<file path="src/rtl/seg_scan.sv">
// -----------------------------------------------------------------------------
// seg_scan
//
// Reader side of the 4-digit display register. Takes the four 4-bit digits
// held by the digit shift register and time-multiplexes them onto one shared
// 7-segment bus plus four digit commons.
//
//   * The digits and decimal-point mask are snapshotted once per frame, when
//     scanning starts and again when slot 3 wraps back to slot 0, so a frame
//     never shows a mix of old and new digits.
//   * Each digit slot lasts DIV = CLK_HZ/SCAN_HZ cycles: GUARD dark cycles
//     (all commons off, so the previous digit's segments cannot ghost onto
//     the next common), then DIV-GUARD lit cycles.
//   * Hex 0-F decode; optional leading-zero blanking on the snapshot.
//
// Ports
//   clk        in   system clock
//   rst        in   synchronous, active-high reset
//   en         in   scan enable; 0 = display dark
//   dig0..dig3 in   digits, dig0 rightmost (newest), dig3 leftmost (oldest)
//   dp_mask    in   decimal point per digit, bit i belongs to dig i
//   seg        out  {g,f,e,d,c,b,a}, registered, polarity per SEG_ACTIVE_LOW
//   dp         out  decimal point, registered, polarity per SEG_ACTIVE_LOW
//   com        out  digit commons, bit i drives digit i, registered,
//                   polarity per COM_ACTIVE_LOW
//   frame_done out  one-cycle pulse when slot 3 completes
// -----------------------------------------------------------------------------
module seg_scan #(
    parameter int CLK_HZ         = 27000000,
    parameter int SCAN_HZ        = 1000,
    parameter int GUARD          = 16,
    parameter int SEG_ACTIVE_LOW = 1,
    parameter int COM_ACTIVE_LOW = 1,
    parameter int BLANK_LEADING  = 1
) (
    input  logic       clk,
    input  logic       rst,
    input  logic       en,
    input  logic [3:0] dig0,
    input  logic [3:0] dig1,
    input  logic [3:0] dig2,
    input  logic [3:0] dig3,
    input  logic [3:0] dp_mask,
    output logic [6:0] seg,
    output logic       dp,
    output logic [3:0] com,
    output logic       frame_done
);

    localparam int DIV   = CLK_HZ / SCAN_HZ;
    localparam int CNT_W = (DIV > 1) ? $clog2(DIV) : 1;

    localparam logic [CNT_W-1:0] DIV_LAST   = CNT_W'(DIV - 1);
    localparam logic [CNT_W-1:0] GUARD_LAST = CNT_W'((GUARD > 0) ? GUARD - 1 : 0);
    localparam logic [CNT_W-1:0] GUARD_CNT  = CNT_W'(GUARD);

    // Pin levels that mean "off" for each polarity choice.
    localparam logic [6:0] SEG_OFF = (SEG_ACTIVE_LOW != 0) ? 7'h7F : 7'h00;
    localparam logic       DP_OFF  = (SEG_ACTIVE_LOW != 0) ? 1'b1  : 1'b0;
    localparam logic [3:0] COM_OFF = (COM_ACTIVE_LOW != 0) ? 4'hF  : 4'h0;

    typedef enum logic [1:0] {
        S_IDLE,
        S_GUARD,
        S_SHOW
    } state_t;

    // With no guard interval every slot goes straight to the lit phase.
    localparam state_t SLOT_START = (GUARD == 0) ? S_SHOW : S_GUARD;

    // Active-high segment pattern {g,f,e,d,c,b,a} for a hex digit.
    function automatic logic [6:0] hex_decode(input logic [3:0] v);
        logic [6:0] s;
        case (v)
            4'h0:    s = 7'h3F;
            4'h1:    s = 7'h06;
            4'h2:    s = 7'h5B;
            4'h3:    s = 7'h4F;
            4'h4:    s = 7'h66;
            4'h5:    s = 7'h6D;
            4'h6:    s = 7'h7D;
            4'h7:    s = 7'h07;
            4'h8:    s = 7'h7F;
            4'h9:    s = 7'h6F;
            4'hA:    s = 7'h77;
            4'hB:    s = 7'h7C;
            4'hC:    s = 7'h39;
            4'hD:    s = 7'h5E;
            4'hE:    s = 7'h79;
            default: s = 7'h71;
        endcase
        return s;
    endfunction

    // -------------------------------------------------------------------------
    // State
    // -------------------------------------------------------------------------
    state_t           state_q,   state_d;
    logic [CNT_W-1:0] cnt_q,     cnt_d;
    logic [1:0]       idx_q,     idx_d;
    logic [15:0]      snap_q,    snap_d;
    logic [3:0]       snap_dp_q, snap_dp_d;

    logic [6:0]       seg_q,        seg_d;
    logic             dp_q,         dp_d;
    logic [3:0]       com_q,        com_d;
    logic             frame_done_q, frame_done_d;

    logic [15:0]      dig_in;
    assign dig_in = {dig3, dig2, dig1, dig0};

    // -------------------------------------------------------------------------
    // Next-state logic
    // -------------------------------------------------------------------------
    always_comb begin
        state_d      = state_q;
        cnt_d        = cnt_q;
        idx_d        = idx_q;
        snap_d       = snap_q;
        snap_dp_d    = snap_dp_q;
        frame_done_d = 1'b0;

        if (!en) begin
            // Abandon whatever frame is in progress; no frame_done.
            state_d = S_IDLE;
            cnt_d   = '0;
            idx_d   = 2'd0;
        end else begin
            case (state_q)
                S_IDLE: begin
                    snap_d    = dig_in;
                    snap_dp_d = dp_mask;
                    idx_d     = 2'd0;
                    cnt_d     = '0;
                    state_d   = SLOT_START;
                end

                S_GUARD: begin
                    if (cnt_q == GUARD_LAST) begin
                        state_d = S_SHOW;
                        cnt_d   = GUARD_CNT;
                    end else begin
                        cnt_d = cnt_q + 1'b1;
                    end
                end

                S_SHOW: begin
                    if (cnt_q == DIV_LAST) begin
                        cnt_d   = '0;
                        idx_d   = idx_q + 2'd1;
                        state_d = SLOT_START;
                        // Frame wrap: the only point (besides start-up) where
                        // new digits are taken, so a frame never tears.
                        if (idx_q == 2'd3) begin
                            frame_done_d = 1'b1;
                            snap_d       = dig_in;
                            snap_dp_d    = dp_mask;
                        end
                    end else begin
                        cnt_d = cnt_q + 1'b1;
                    end
                end

                default: begin
                    state_d = S_IDLE;
                    cnt_d   = '0;
                    idx_d   = 2'd0;
                end
            endcase
        end
    end

    // -------------------------------------------------------------------------
    // Output decode (from current state; registered below, so the pins lag the
    // state by one cycle)
    // -------------------------------------------------------------------------
    logic [3:0] cur_dig;
    logic       cur_dp;
    logic [3:0] blank;
    logic [6:0] seg_ah;
    logic       dp_ah;
    logic [3:0] com_ah;

    always_comb begin
        cur_dig = 4'h0;
        cur_dp  = 1'b0;
        case (idx_q)
            2'd0: begin cur_dig = snap_q[3:0];   cur_dp = snap_dp_q[0]; end
            2'd1: begin cur_dig = snap_q[7:4];   cur_dp = snap_dp_q[1]; end
            2'd2: begin cur_dig = snap_q[11:8];  cur_dp = snap_dp_q[2]; end
            default: begin cur_dig = snap_q[15:12]; cur_dp = snap_dp_q[3]; end
        endcase
    end

    // A digit is a leading zero only if it and every digit to its left are 0.
    // The rightmost digit always shows, so a value of zero reads "0".
    always_comb begin
        blank = 4'b0000;
        if (BLANK_LEADING != 0) begin
            blank[3] = (snap_q[15:12] == 4'h0);
            blank[2] = blank[3] && (snap_q[11:8] == 4'h0);
            blank[1] = blank[2] && (snap_q[7:4] == 4'h0);
        end
    end

    always_comb begin
        seg_ah = 7'h00;
        dp_ah  = 1'b0;
        com_ah = 4'b0000;
        if (state_q == S_SHOW) begin
            // A blanked digit keeps its common and decimal point so a value
            // like "  .5" still renders its dp.
            com_ah[idx_q] = 1'b1;
            seg_ah        = blank[idx_q] ? 7'h00 : hex_decode(cur_dig);
            dp_ah         = cur_dp;
        end
    end

    always_comb begin
        seg_d = (SEG_ACTIVE_LOW != 0) ? ~seg_ah : seg_ah;
        dp_d  = (SEG_ACTIVE_LOW != 0) ? ~dp_ah  : dp_ah;
        com_d = (COM_ACTIVE_LOW != 0) ? ~com_ah : com_ah;
    end

    // -------------------------------------------------------------------------
    // Registers
    // -------------------------------------------------------------------------
    always_ff @(posedge clk) begin
        if (rst) begin
            state_q      <= S_IDLE;
            cnt_q        <= '0;
            idx_q        <= 2'd0;
            snap_q       <= 16'h0000;
            snap_dp_q    <= 4'h0;
            seg_q        <= SEG_OFF;
            dp_q         <= DP_OFF;
            com_q        <= COM_OFF;
            frame_done_q <= 1'b0;
        end else begin
            state_q      <= state_d;
            cnt_q        <= cnt_d;
            idx_q        <= idx_d;
            snap_q       <= snap_d;
            snap_dp_q    <= snap_dp_d;
            seg_q        <= seg_d;
            dp_q         <= dp_d;
            com_q        <= com_d;
            frame_done_q <= frame_done_d;
        end
    end

    assign seg        = seg_q;
    assign dp         = dp_q;
    assign com        = com_q;
    assign frame_done = frame_done_q;

endmodule

</file>
<file path="config.mk">
export PLATFORM = ihp-sg13g2
export DESIGN_NAME = seg_scan
export DESIGN_NICKNAME = d
export VERILOG_FILES = /design/src/rtl/seg_scan.sv
export SDC_FILE = /design/constraint.sdc
export NUM_CORES = 1
export LEC_CHECK = 0
export ABC_CLOCK_PERIOD_IN_PS = 2100
export BUFFER_PORTS_ARGS = -buffer_cell sg13g2_buf_2
export CORE_MARGIN = 20
export CORE_UTILIZATION = 35
export CTS_CLUSTER_DIAMETER = 200
export DETAILED_ROUTE_END_ITERATION = 16
export GPL_ROUTABILITY_DRIVEN = 0
export MAX_ROUTING_LAYER = Metal4
export PLACE_DENSITY_LB_ADDON = 0.15
export SYNTH_ARGS = -nofsm -noshare
export SYNTH_HDL_FRONTEND = slang
export SYNTH_SLANG_ARGS = --single-unit
</file>
<file path="constraint.sdc">
create_clock -name clk -period 2.1 [get_ports clk]
set_input_delay 0.42 -clock clk [delete_from_list [all_inputs] [get_ports clk]]
set_output_delay 0.42 -clock clk [all_outputs]
set_load 0.05 [all_outputs]
</file>
* Yosys cells after proc, flatten, opt, wreduce, memory -nomap -nowiden
Memories as Yosys holds them, arrays and structs flattened.
Cells that the tools add are included.
** Storage, ports and cells
- Register bits :: 52
- Memory bits (read-only) :: 112
- Input bits :: 23
- Output and inout port bits :: 13
- Logic and storage cells :: 70
- Memories :: 1
** Operators by class
- $add $sub $neg :: 2
- $lt $le $gt $ge :: 2
- Equality and inequality tests :: 10
- Mux-type cells :: 25
- Bitwise operators :: 7
- Reductions and logical operators :: 14
** Memory list
- (no name shown) :: words 16, bits a word 7, rd ports 1, clocked after Yosys merged registers in 0, write ports 0, line 74 : case (v)
** Operators by type and width (number)
- 16-bit 2-to-1 mux :: 2
- 16-bit one-hot mux with 2 select lines :: 1
- 15-bit 2-to-1 mux :: 2
- 15-bit one-hot mux with 2 select lines :: 1
- 15-bit by 1-bit adder with 15-bit output, second input constant :: 1
- 15-bit equality test, second input constant :: 1
- 15-bit by 4-bit equality test with 1-bit output, second input constant :: 1
- 7-bit 2-to-1 mux :: 2
- 4-bit zero test :: 3
- 4-bit 2-to-1 mux :: 3
- 4-bit one-hot mux with 3 select lines :: 1
- 4-bit one-hot mux with 2 select lines :: 1
- 7-bit NOT :: 1
- 2-bit equality test, second input constant :: 3
- 2-bit 2-to-1 mux :: 3
- 2-bit inequality test, second input constant :: 3
- 2-bit one-hot mux with 3 select lines :: 1
- 1-bit NOT :: 5
- 2-bit by 1-bit equality test with 1-bit output, second input constant :: 2
- 2-bit zero test :: 2
- 1-bit 2-to-1 mux :: 4
- 4-bit NOT :: 1
- 2-bit one-hot mux with 2 select lines :: 1
- 2-bit AND reduction :: 2
- 11 further kinds :: 13

* Logic depth before layout (Yosys ltp)
Gate-level depths: netlist (run 1).
- Word-level depth :: 8
- Depth in mapped cells :: 7
- Gate-level depth less buffers :: 5

* Worst setup path before layout (run 1)
No wires, ideal clock.
- Kind :: input-to-reg
- Start point :: input port en
- End point :: register snap_dp_q[0]
- Data arrival time :: 1.048 ns
- Required time :: 1.974 ns
- Path slack :: 0.925 ns
- Cell stages on the path :: 6
- Buffers on the path :: 1
- Path through :: nor2b_1 -> nand3_1 -> nor3_2 -> buf_8 -> o21ai_1 -> a21oi_1
** Between the ends
- Word-level cells in the longest chain between the ends :: 1
** RTL lines
- from (decl) :: line 38 : input logic en,
- 4-bit AND reduction (no line)
- to (signal assigned) :: line 244 : snap_dp_q <= snap_dp_d;
- to (decl) :: line 102 : logic [3:0] snap_dp_q, snap_dp_d;
Every way passes these cells.
A chain may end at the register's enable or synchronous reset.

* Final worst setup path (run 1)
- Start point :: register cnt_q[11]
- End point :: register snap_q[0]
** Between the ends
- Word-level cells in the longest chain between the ends :: 3
** RTL lines
- from (decl) :: line 99 : logic [CNT_W-1:0] cnt_q, cnt_d;
- from (signal assigned) :: line 241 : cnt_q <= cnt_d;
- 15-bit equality test :: line 148 : if (cnt_q == DIV_LAST) begin
- 2-bit inequality test (no line)
- 4-bit AND reduction (no line)
- to (signal assigned) :: line 243 : snap_q <= snap_d;
- to (decl) :: line 101 : logic [15:0] snap_q, snap_d;
Every way passes these cells.

==> impl_metrics.csv, run 1 <==
group,metric,value,unit
synthesis,yosysWarningCount,1,
clock_tree,path_clk_slew,0.05,ns
power,power_per_cell_area,318,mW/mm^2
critical_path,end_kind,"register",
critical_path,worstReg2RegEnd,"snap_q[0]$_SDFFE_PP0P_",
clock_tree,postCtsHoldBufs,0,
critical_path,worstSetupStartpointType,"register",
place,port_buffers,35,
global_routing,grt_max_degree,9,
finish,seqCellArea,0.00255,sq mm
sta,fin_crit_sh,68.8,%
sta,rsz0062_at_grt,"no",
critical_path,rr_worst_depth,6,
sta,relSlewSlack,82.9,%
finish,insertedDiodeCount,0,
sta,clock-skew-final,0.00553,ns
synthesis,syn_area,0.00489,sq mm
sta,finalMaxSlewViolations,0,
finish,multi_input_area,0.00211,sq mm
power,p_leak,495,nW
power,vdd_drop_max,4.41,mV
clock_tree,root_buffer,"buf_4",
routing,drtIter0Drc,111,
outcome,outcome,"completed",
critical_path,crit_path_end,"snap_q[0]$_SDFFE_PP0P_",
floorplan,row_count,30,
routing,ant_nets,0,
clock_tree,cts_tree,"done",
routing,vias_per_cell,5.61,
synthesis,synthFlopType,"dfrbpq_1",
clock_tree,htreeDepth,3,
global_routing,antenna_found_initial,0,
critical_path,path_max_fanout,7,
clock_tree,clock_path_buffers,2,
clock_tree,cts_resized,0,
global_routing,grt_pass1_vias,2294,
job,max-cap-violations,0,
sta,hold_viol_final,0,
worst_hold_path,hold_path_class,"reg -> reg",
place,dp_hpwl,6390,microns
synthesis,syn_area_per_cell,17.4,sq um
global_routing,grt-ovfl-total,0,
finish,final_cells,382,
floorplan,core,0.0133,sq mm
floorplan,tapCellCount,0,
clock_tree,postCtsSetupBuffers,0,
routing,wl_per_cell,21.5,microns
synthesis,synthCells,281,
sta,fmaxAchievable,692,MHz
routing,drt_first_pass_iters,4,
synthesis,ys_ff_latch,52,
critical_path,critPathSlowestCell,"nor3_2",
clock_tree,clk_latency,0.24,ns
floorplan,initial_core_util,36.7,%
sta,whs,0.304,ns
synthesis,yosysSeqAreaShare,52.1,%
critical_path,crit_arrival,1.56,ns
sta,min_period,1.45,ns
finish,drive_gt1_share,13.9,%
routing,num_vias,2142,
sta,timing.setup.tns,0,ns
critical_path,crit_chain,"nand4_1 > or4_1 > nor3_2 > buf_1 > o21ai_1 > a21oi_1",
floorplan,io_pins,36,
sta,setup_viol,0,
global_routing,grt_pass1_wl,13300,microns
floorplan,dieArea,0.0250,sq mm
critical_path,max_stage_delay,0.29,ns
critical_path,worst_ep_required_time,2.21,ns
global_routing,track_usage,6.63,%
finish,fillers,834,
critical_path,cp-startpoint,"cnt_q[11]$_SDFF_PP0_",
routing,drc,0,
place,placed_cells,369,
floorplan,fp.dieW,158,microns
clock_tree,clock_sinks,52,
critical_path,r2r_start,"cnt_q[11]$_SDFF_PP0_",
finish,nets,403,
finish,area_growth,16.3,%
floorplan,die_y,158,microns
clock_tree,cts-buffers-inserted,9,
routing,drt-total-wl,8200,microns
synthesis,yosys.cell_types.count,35,
sta,worst_slew_pin_slew,0.429,ns
sta,drv_fanout,0,
critical_path,reg2reg_slack,0.65,ns
critical_path,criticalPathCategory,"reg -> reg",
-- report_power, final --
| group | internal, W | switching, W |
|---|---|---|
| clock | 0.000164 | 0.000213 |
| sequential | 0.00133 | 0.0000108 |
| combinational | 0.0000384 | 0.0000539 |
-- critical path: cells and delay by family (launching register included) --
kind | cells | cell delay (ns)
AND/OR/NAND/NOR | 3 | 0.67
flip-flops | 1 | 0.27
buffers and inverters | 1 | 0.20
AO/OA/AOI/OAI | 2 | 0.19
-- metal layers --
| metal | vias up | GRT usage, % | wire length [microns] |
|---|---|---|---|
| Metal5 | - | - | 0 |
| Metal4 | 0 | 0 | 113 |
| Metal3 | 25 | 8.37 | 4050 |
| Metal2 | 942 | 11.0 | 4030 |
| Metal1 | 1175 | - | - |
-- kinds of logic (layout without fill, tap and decap cells) --
kind of cell / after synthesis / in the layout / synth area share, %
AOI/OAI and AO/OA: 55 / 55 / 10.3
xor gates and xnor gates: 16 / 16 / 4.75
buffers and inverters: 25 / 75 / 4.64
DFF: 52 / 52 / 52.1
muxes: 6 / 6 / 4.27
other: 1 / 52 / 0.148
and+or+nand+nor: 126 / 126 / 23.8
-- placed cells by master (no fill, tap or decap), types with 4 or more instances in the layout --
cell	synthesis	final
a21oi_1	26	26
and2_1	5	5
buf_1	8	18
buf_2	6	36
buf_4	0	9
dfrbpq_1	52	52
inv_1	8	12
mux4_1	5	5
nand2_1	22	22
nand2b_1	7	7
nand3_1	35	35
nand4_1	7	7
nor2_1	19	19
nor2b_1	7	7
nor3_1	4	4
nor4_1	5	5
o21ai_1	27	27
tiehi	1	52
xnor2_1	7	7
xor2_1	9	9
-- per-stage QoR --
step	utilization, %	instance area [sq um]	total power (W)	worst slack [ns]
3_5_place_dp	41.5	5530	0.00145	0.522
3_3_place_gp	41.5	5530	0.00145	0.562
6_report	42.6	5680	0.00181	0.654
5_1_grt	42.6	5680	0.00187	0.473
4_1_cts	42.6	5680	0.00183	0.624
2_1_floorplan	-	5260	0.00142	0.925
-- how the worst min path moves through the flow --
stage	cells past startpoint	endpoint	slack, ns	from
after floorplan	2	snap_dp_q[1]$_SDFFE_PP0P_	0.28	snap_dp_q[1]$_SDFFE_PP0P_
after global placement	2	snap_dp_q[2]$_SDFFE_PP0P_	0.29	snap_dp_q[2]$_SDFFE_PP0P_
after detailed placement	2	snap_dp_q[0]$_SDFFE_PP0P_	0.29	snap_dp_q[0]$_SDFFE_PP0P_
after CTS	2	snap_dp_q[0]$_SDFFE_PP0P_	0.31	snap_dp_q[0]$_SDFFE_PP0P_
after global routing	2	snap_dp_q[0]$_SDFFE_PP0P_	0.32	snap_dp_q[0]$_SDFFE_PP0P_
final	2	snap_dp_q[2]$_SDFFE_PP0P_	0.30	snap_dp_q[2]$_SDFFE_PP0P_
-- flip-flops by register name, summed over array words and instances (netlist names) --
register and cells:
snap_q 16, state_q 2, dp 1, snap_dp_q 4, frame_done 1, idx_q 2
cnt_q 15, seg 7, com 4
-- cell type report --
type                       count  share of cell area [%]
timing repair buffer          54                    8.04
clock inverter                 4                   0.383
inverter                       8                   0.766
tie                           52                    6.64
clock buffer                   9                    2.30
multi-input combinational    203                    37.1
sequential                    52                    44.8
-- Yosys cell counts (all sizes together), types with 8 or more instances --
library cell | count | area share, %
xor2 | 9 | 2.7
inv | 8 | 0.89
dfrbpq | 52 | 52
nand2 | 23 | 3.5
nor2 | 21 | 3.3
nor2b | 8 | 1.6
nand3 | 35 | 6.5
a21oi | 26 | 4.8
o21ai | 27 | 5.0
buf | 17 | 3.7
Note: power is estimated with default switching activity, not from simulation.
==> inputs of run 2 (changes only) <==
ABC_CLOCK_PERIOD_IN_PS = 1500   (was 2100)
clock period = 1.5 ns   (was 2.1 ns; I/O delays follow)
==> run 2 against run 1 <==
Against the previous run: critical path depth did not move; sequential share of layout area fell by 0.80 points; hold slack got worse by 0.056 ns; cell count rose by 2.4%; clock-buffer cell count did not move; sequential cell count did not move; routed wire length rose by 0.77%; clock skew rose by 0.0011 ns; sequential power rose by 40%; core utilization rose by 0.78 points; maximum frequency rose by 8.7%.
==> impl_metrics.csv, run 2 (synthesis gave the netlist of run 1 again) <==
group,metric,value,unit
outcome,outcome,"completed",
routing,vias_per_cell,5.49,
routing,drtIter0Drc,88,
global_routing,metal3_usage,8.32,%
power,vdd_drop_max,3.83,mV
power,p_int,0.00214,W
critical_path,worst_ep_required_time,1.61,ns
floorplan,row_count,30,
sta,worst_slew_pin_slew,0.349,ns
critical_path,max_stage_delay,0.27,ns
job,max-cap-violations,0,
routing,drt_first_pass_iters,4,
clock_tree,root_buffer,"buf_4",
routing,ant_nets,0,
power,switching_share,15.1,%
worst_hold_path,hold_path_class,"in -> reg",
global_routing,grt-ovfl-total,0,
power,switchingPower,0.000381,W
clock_tree,clk_latency,0.23,ns
critical_path,crit_chain,"nand4_1 > or4_1 > or3_1 > buf_1 > nand3_1 > a21oi_1",
floorplan,fp.dieW,158,microns
place,dp_slack,0.0496,ns
worst_hold_path,min_path_cells,3,
worst_hold_path,hold_end,"snap_q[11]$_SDFFE_PP0P_",
finish,seqCellArea,0.00255,sq mm
floorplan,die_y,158,microns
clock_tree,cts_tree,"done",
power,clock_power_share,20.6,%
global_routing,use_metal2,10.7,%
sta,whs,0.248,ns
sta,drv_fanout,0,
critical_path,crit_arrival,1.44,ns
critical_path,r2r_start,"cnt_q[13]$_SDFF_PP0_",
critical_path,worstReg2RegEnd,"snap_dp_q[1]$_SDFFE_PP0P_",
finish,multi_input_area,0.00211,sq mm
critical_path,path_max_fanout,8,
routing,wl_per_cell,21.1,microns
sta,min_period,1.33,ns
clock_tree,htreeDepth,3,
floorplan,io_pins,36,
sta,clock-skew-final,0.00666,ns
sta,finalMaxSlewViolations,0,
finish,insertedDiodeCount,0,
sta,setup_slack,0.170,ns
global_routing,track_usage,6.51,%
global_routing,grt_max_degree,9,
critical_path,critPathSlowestCell,"or3_1",
global_routing,use_metal4,0,%
sta,fmaxAchievable,752,MHz
critical_path,criticalPathCategory,"reg -> reg",
global_routing,grt_pass1_vias,2237,
sta,fin_crit_sh,88.6,%
critical_path,rr_worst_depth,6,
finish,nets,412,
clock_tree,path_clk_slew,0.05,ns
floorplan,tapCellCount,0,
finish,fillers,855,
finish,layout_common_cells,"dfrbpq_1, tiehi, buf_2, nand3_1, o21ai_1",
global_routing,grt_pass1_wl,13200,microns
global_routing,antenna_found_initial,0,
sta,relSlewSlack,86.1,%
finish,largest_register_ffs,16,
critical_path,reg2reg_slack,0.17,ns
sta,timing.setup.tns,0,ns
sta,setup_viol,0,
clock_tree,cts-buffers-inserted,9,
power,p_leak,484,nW
critical_path,worstSetupStartpointType,"register",
floorplan,core,0.0133,sq mm
power,pwr-share-seq,74.2,%
floorplan,dieArea,0.0250,sq mm
global_routing,grt_busiest_layer,"Metal2",
finish,regMostFlops,"snap_q",
routing,num_vias,2147,
critical_path,end_kind,"register",
power,power_per_cell_area,436,mW/mm^2
power,combinationalPowerShare,5.3,%
clock_tree,postCtsHoldBufs,0,
place,dp_hpwl,6490,microns
clock_tree,clock_path_buffers,2,
routing,drc,0,
finish,area_growth,18.4,%
finish,drive_gt1_share,14.8,%
floorplan,initial_core_util,36.7,%
place,port_buffers,35,
worst_hold_path,hp-start,"dig2[3]",
routing,drt-total-wl,8260,microns
clock_tree,clock_sinks,52,
sta,hold_viol_final,0,
sta,rsz0062_at_grt,"no",
## run 2: per-stage QoR
step	instance area (sq um)	instances	utilization [%]	total power, W
5_1_grt	5790	391	43.4	0.00261
6_report	5790	391	43.4	0.00252
3_5_place_dp	5620	376	42.1	0.00203
4_1_cts	5770	389	43.3	0.00255
2_1_floorplan	5260	332	-	0.00198
3_3_place_gp	5620	376	42.1	0.00203
## run 2: worst max path at each step
stage / start / to / slack (ns) / depth (start not counted)
3_5_place_dp: en / snap_q[6]$_SDFFE_PP0P_ / 0.05 / 7
4_1_cts: cnt_q[13]$_SDFF_PP0_ / snap_q[6]$_SDFFE_PP0P_ / 0.04 / 6
2_1_floorplan: cnt_q[11]$_SDFF_PP0_ / snap_dp_q[0]$_SDFFE_PP0P_ / 0.44 / 6
6_report: cnt_q[13]$_SDFF_PP0_ / snap_dp_q[1]$_SDFFE_PP0P_ / 0.17 / 6
3_3_place_gp: en / snap_q[3]$_SDFFE_PP0P_ / 0.11 / 7
5_1_grt: cnt_q[13]$_SDFF_PP0_ / snap_q[1]$_SDFFE_PP0P_ / 0.08 / 6
## run 2: metal layers
metal   wire [microns]  vias up
Metal3            4030       13
Metal2            4200      936
Metal1               -     1198
Metal5               0        -
Metal4              32        0
## run 2: repair_timing
item | 4_1_cts | 5_1_grt
setup buffers | 0 | 2
resized for setup | 0 | 0
setup endpoints to repair | 0 | 13
## run 2: layout make-up
class	count	area share (%)
flip-flops and latches	52	44.0
multi-input cells	203	36.4
repair buffers	63	9.69
tie cells	52	6.52
clock buffers	9	2.26
inverters	8	0.752
clock inverters	4	0.376
## run 2: power by group through the flow
stage          combinational, W  sequential [W]  clock [W]
6_report               0.000133         0.00187   0.000519
3_3_place_gp           0.000130         0.00190          0
3_5_place_dp           0.000131         0.00190          0
2_1_floorplan         0.0000900         0.00189          0
4_1_cts                0.000131         0.00187   0.000544
5_1_grt                0.000150         0.00187   0.000593
## run 2: critical path: cells and delay by family, from the launching register on
family                 cells  cell delay [ns]
DFF                        1             0.25
AOI/OAI and AO/OA          1             0.06
and+or+nand+nor            4             0.74
buffers and inverters      1             0.16
==> inputs of run 3 (changes only) <==
PLACE_DENSITY = 0.54   (was not set)
PLACE_DENSITY_LB_ADDON = not set   (was 0.15)
==> run 3 against run 2 <==
Against the previous run: global-route usage increased by 0.10 points; power increased by 0.28%; critical path depth unchanged; cell count decreased by 1.5%; largest power group unchanged; highest routed layer unchanged.
==> impl_metrics.csv, run 3 (synthesis gave the netlist of run 1 again) <==
group,metric,value,unit
outcome,outcome,"completed",
sta,setup_slack,0.136,ns
routing,wl_metal2,4160,microns
worst_hold_path,hold_path_class,"in -> reg",
finish,multi_input_area,0.00211,sq mm
sta,finalMaxSlewViolations,0,
floorplan,row_count,30,
place,dp_slack,0.105,ns
clock_tree,htreeDepth,3,
clock_tree,clock_path_buffers,2,
routing,dr_wl_metal3,4130,microns
finish,final_cells,385,
clock_tree,cts_tree,"done",
place,port_buffers,35,
critical_path,worstSetupStartpointType,"register",
routing,num_vias,2190,
finish,largest_register_ffs,16,
sta,relSlewSlack,86.8,%
clock_tree,cts-buffers-inserted,9,
place,dp_hpwl,6470,microns
sta,setup_viol,0,
floorplan,initial_core_util,36.7,%
clock_tree,postCtsSetupBuffers,0,
finish,drive_gt1_share,14.3,%
critical_path,critPathSlowestCell,"nor3_2",
power,power_per_cell_area,442,mW/mm^2
global_routing,grt_pass1_wl,13300,microns
routing,drtIter0Drc,112,
sta,clock-skew-final,0.00516,ns
global_routing,grt-ovfl-total,0,
routing,drt-total-wl,8390,microns
power,p_leak,491,nW
floorplan,tapCellCount,0,
sta,rsz0062_at_grt,"no",
critical_path,crit_chain,"nand4_1 > or4_1 > nor3_2 > buf_4 > o21ai_1 > a21oi_1",
global_routing,track_usage,6.61,%
sta,fmaxAchievable,733,MHz
global_routing,grt_pass1_vias,2290,
routing,vias_per_cell,5.69,
floorplan,fp.dieW,158,microns
power,vdd_drop_max,8.52,mV
finish,seqCellArea,0.00255,sq mm
sta,hold_viol_final,0,
clock_tree,cts_resized,0,
routing,wl_per_cell,21.8,microns
sta,min_period,1.36,ns
global_routing,grt_max_degree,9,
critical_path,max_stage_delay,0.26,ns
job,max-cap-violations,0,
finish,nets,406,
floorplan,io_pins,36,
critical_path,path_max_fanout,8,
clock_tree,clock_sinks,52,
global_routing,antenna_found_initial,0,
critical_path,crit_arrival,1.47,ns
clock_tree,path_clk_slew,0.05,ns
floorplan,die_y,158,microns
routing,drt_first_pass_iters,4,
floorplan,dieArea,0.0250,sq mm
routing,ant_nets,0,
finish,regMostFlops,"snap_q",
sta,fin_crit_sh,90.9,%
finish,insertedDiodeCount,0,
clock_tree,clk_latency,0.23,ns
routing,wl_metal4,95,microns
clock_tree,root_buffer,"buf_4",
sta,worst_slew_pin_slew,0.332,ns
routing,drc,0,
place,placed_cells,372,
critical_path,end_kind,"register",
sta,timing.setup.tns,0,ns
floorplan,core,0.0133,sq mm
finish,fillers,847,
critical_path,criticalPathCategory,"reg -> reg",
finish,area_growth,17.2,%
finish,layout_common_cells,"dfrbpq_1, tiehi, buf_2, nand3_1, o21ai_1",
sta,drv_fanout,0,
clock_tree,postCtsHoldBufs,0,
critical_path,worst_ep_required_time,1.61,ns
==> run 3: cell count changes in the layout (fill, tap and decap cells not counted) <==
cell / change
buf_4: +1
buf_2: -3
buf_8: -1
buf_1: -3
==> run 3: final timing paths <==
path	startpoint	slack (ns)	cells after the start	to
worst max-delay path	cnt_q[13]$_SDFF_PP0_	0.14	6	snap_q[0]$_SDFFE_PP0P_
worst min-delay path	dig0[3]	0.24	3	snap_q[3]$_SDFFE_PP0P_
worst max register to register	cnt_q[13]$_SDFF_PP0_	0.14	6	snap_q[0]$_SDFFE_PP0P_
worst min register to register	snap_dp_q[2]$_SDFFE_PP0P_	0.31	2	snap_dp_q[2]$_SDFFE_PP0P_
==> run 3: through the flow <==
step	instance area, sq um	hold slack [ns]	util (%)	total power (W)
after floorplan	5260	0.277	-	0.00198
after global placement	5580	0.289	41.8	0.00203
after detailed placement	5580	0.294	41.8	0.00203
after CTS	5730	0.230	43.0	0.00255
after global routing	5730	0.213	43.0	0.00262
final	5730	0.244	43.0	0.00253
==> run 3: worst max-delay path, delay by kind of cell (launching register included) <==
family          cells  cell delay, ns
simple gates        3            0.64
flops               1            0.24
buf+inv             1            0.20
compound gates      2            0.16
==> run 3: final cells by class <==
type                       instances  area share, %
tie                               52           6.59
multi-input combinational        203           36.8
inverter                           8          0.760
clock buffer                       9           2.28
clock inverter                     4          0.380
sequential                        52           44.5
timing repair buffer              57           8.77
==> run 3: routing by layer <==
metal	share of wire, %	GRT usage, %
Metal5	0	-
Metal4	1.1	0
Metal3	49	8.29
Metal2	50	11.0
==> run 3: where the power goes <==
| part | total [W] | internal (W) | switching, W |
|---|---|---|---|
| clock | 0.000528 | 0.000229 | 0.000298 |
| sequential | 0.00187 | 0.00186 | 0.0000145 |
| combinational | 0.000132 | 0.0000540 | 0.0000775 |
| total | 0.00253 | 0.00214 | 0.000390 |
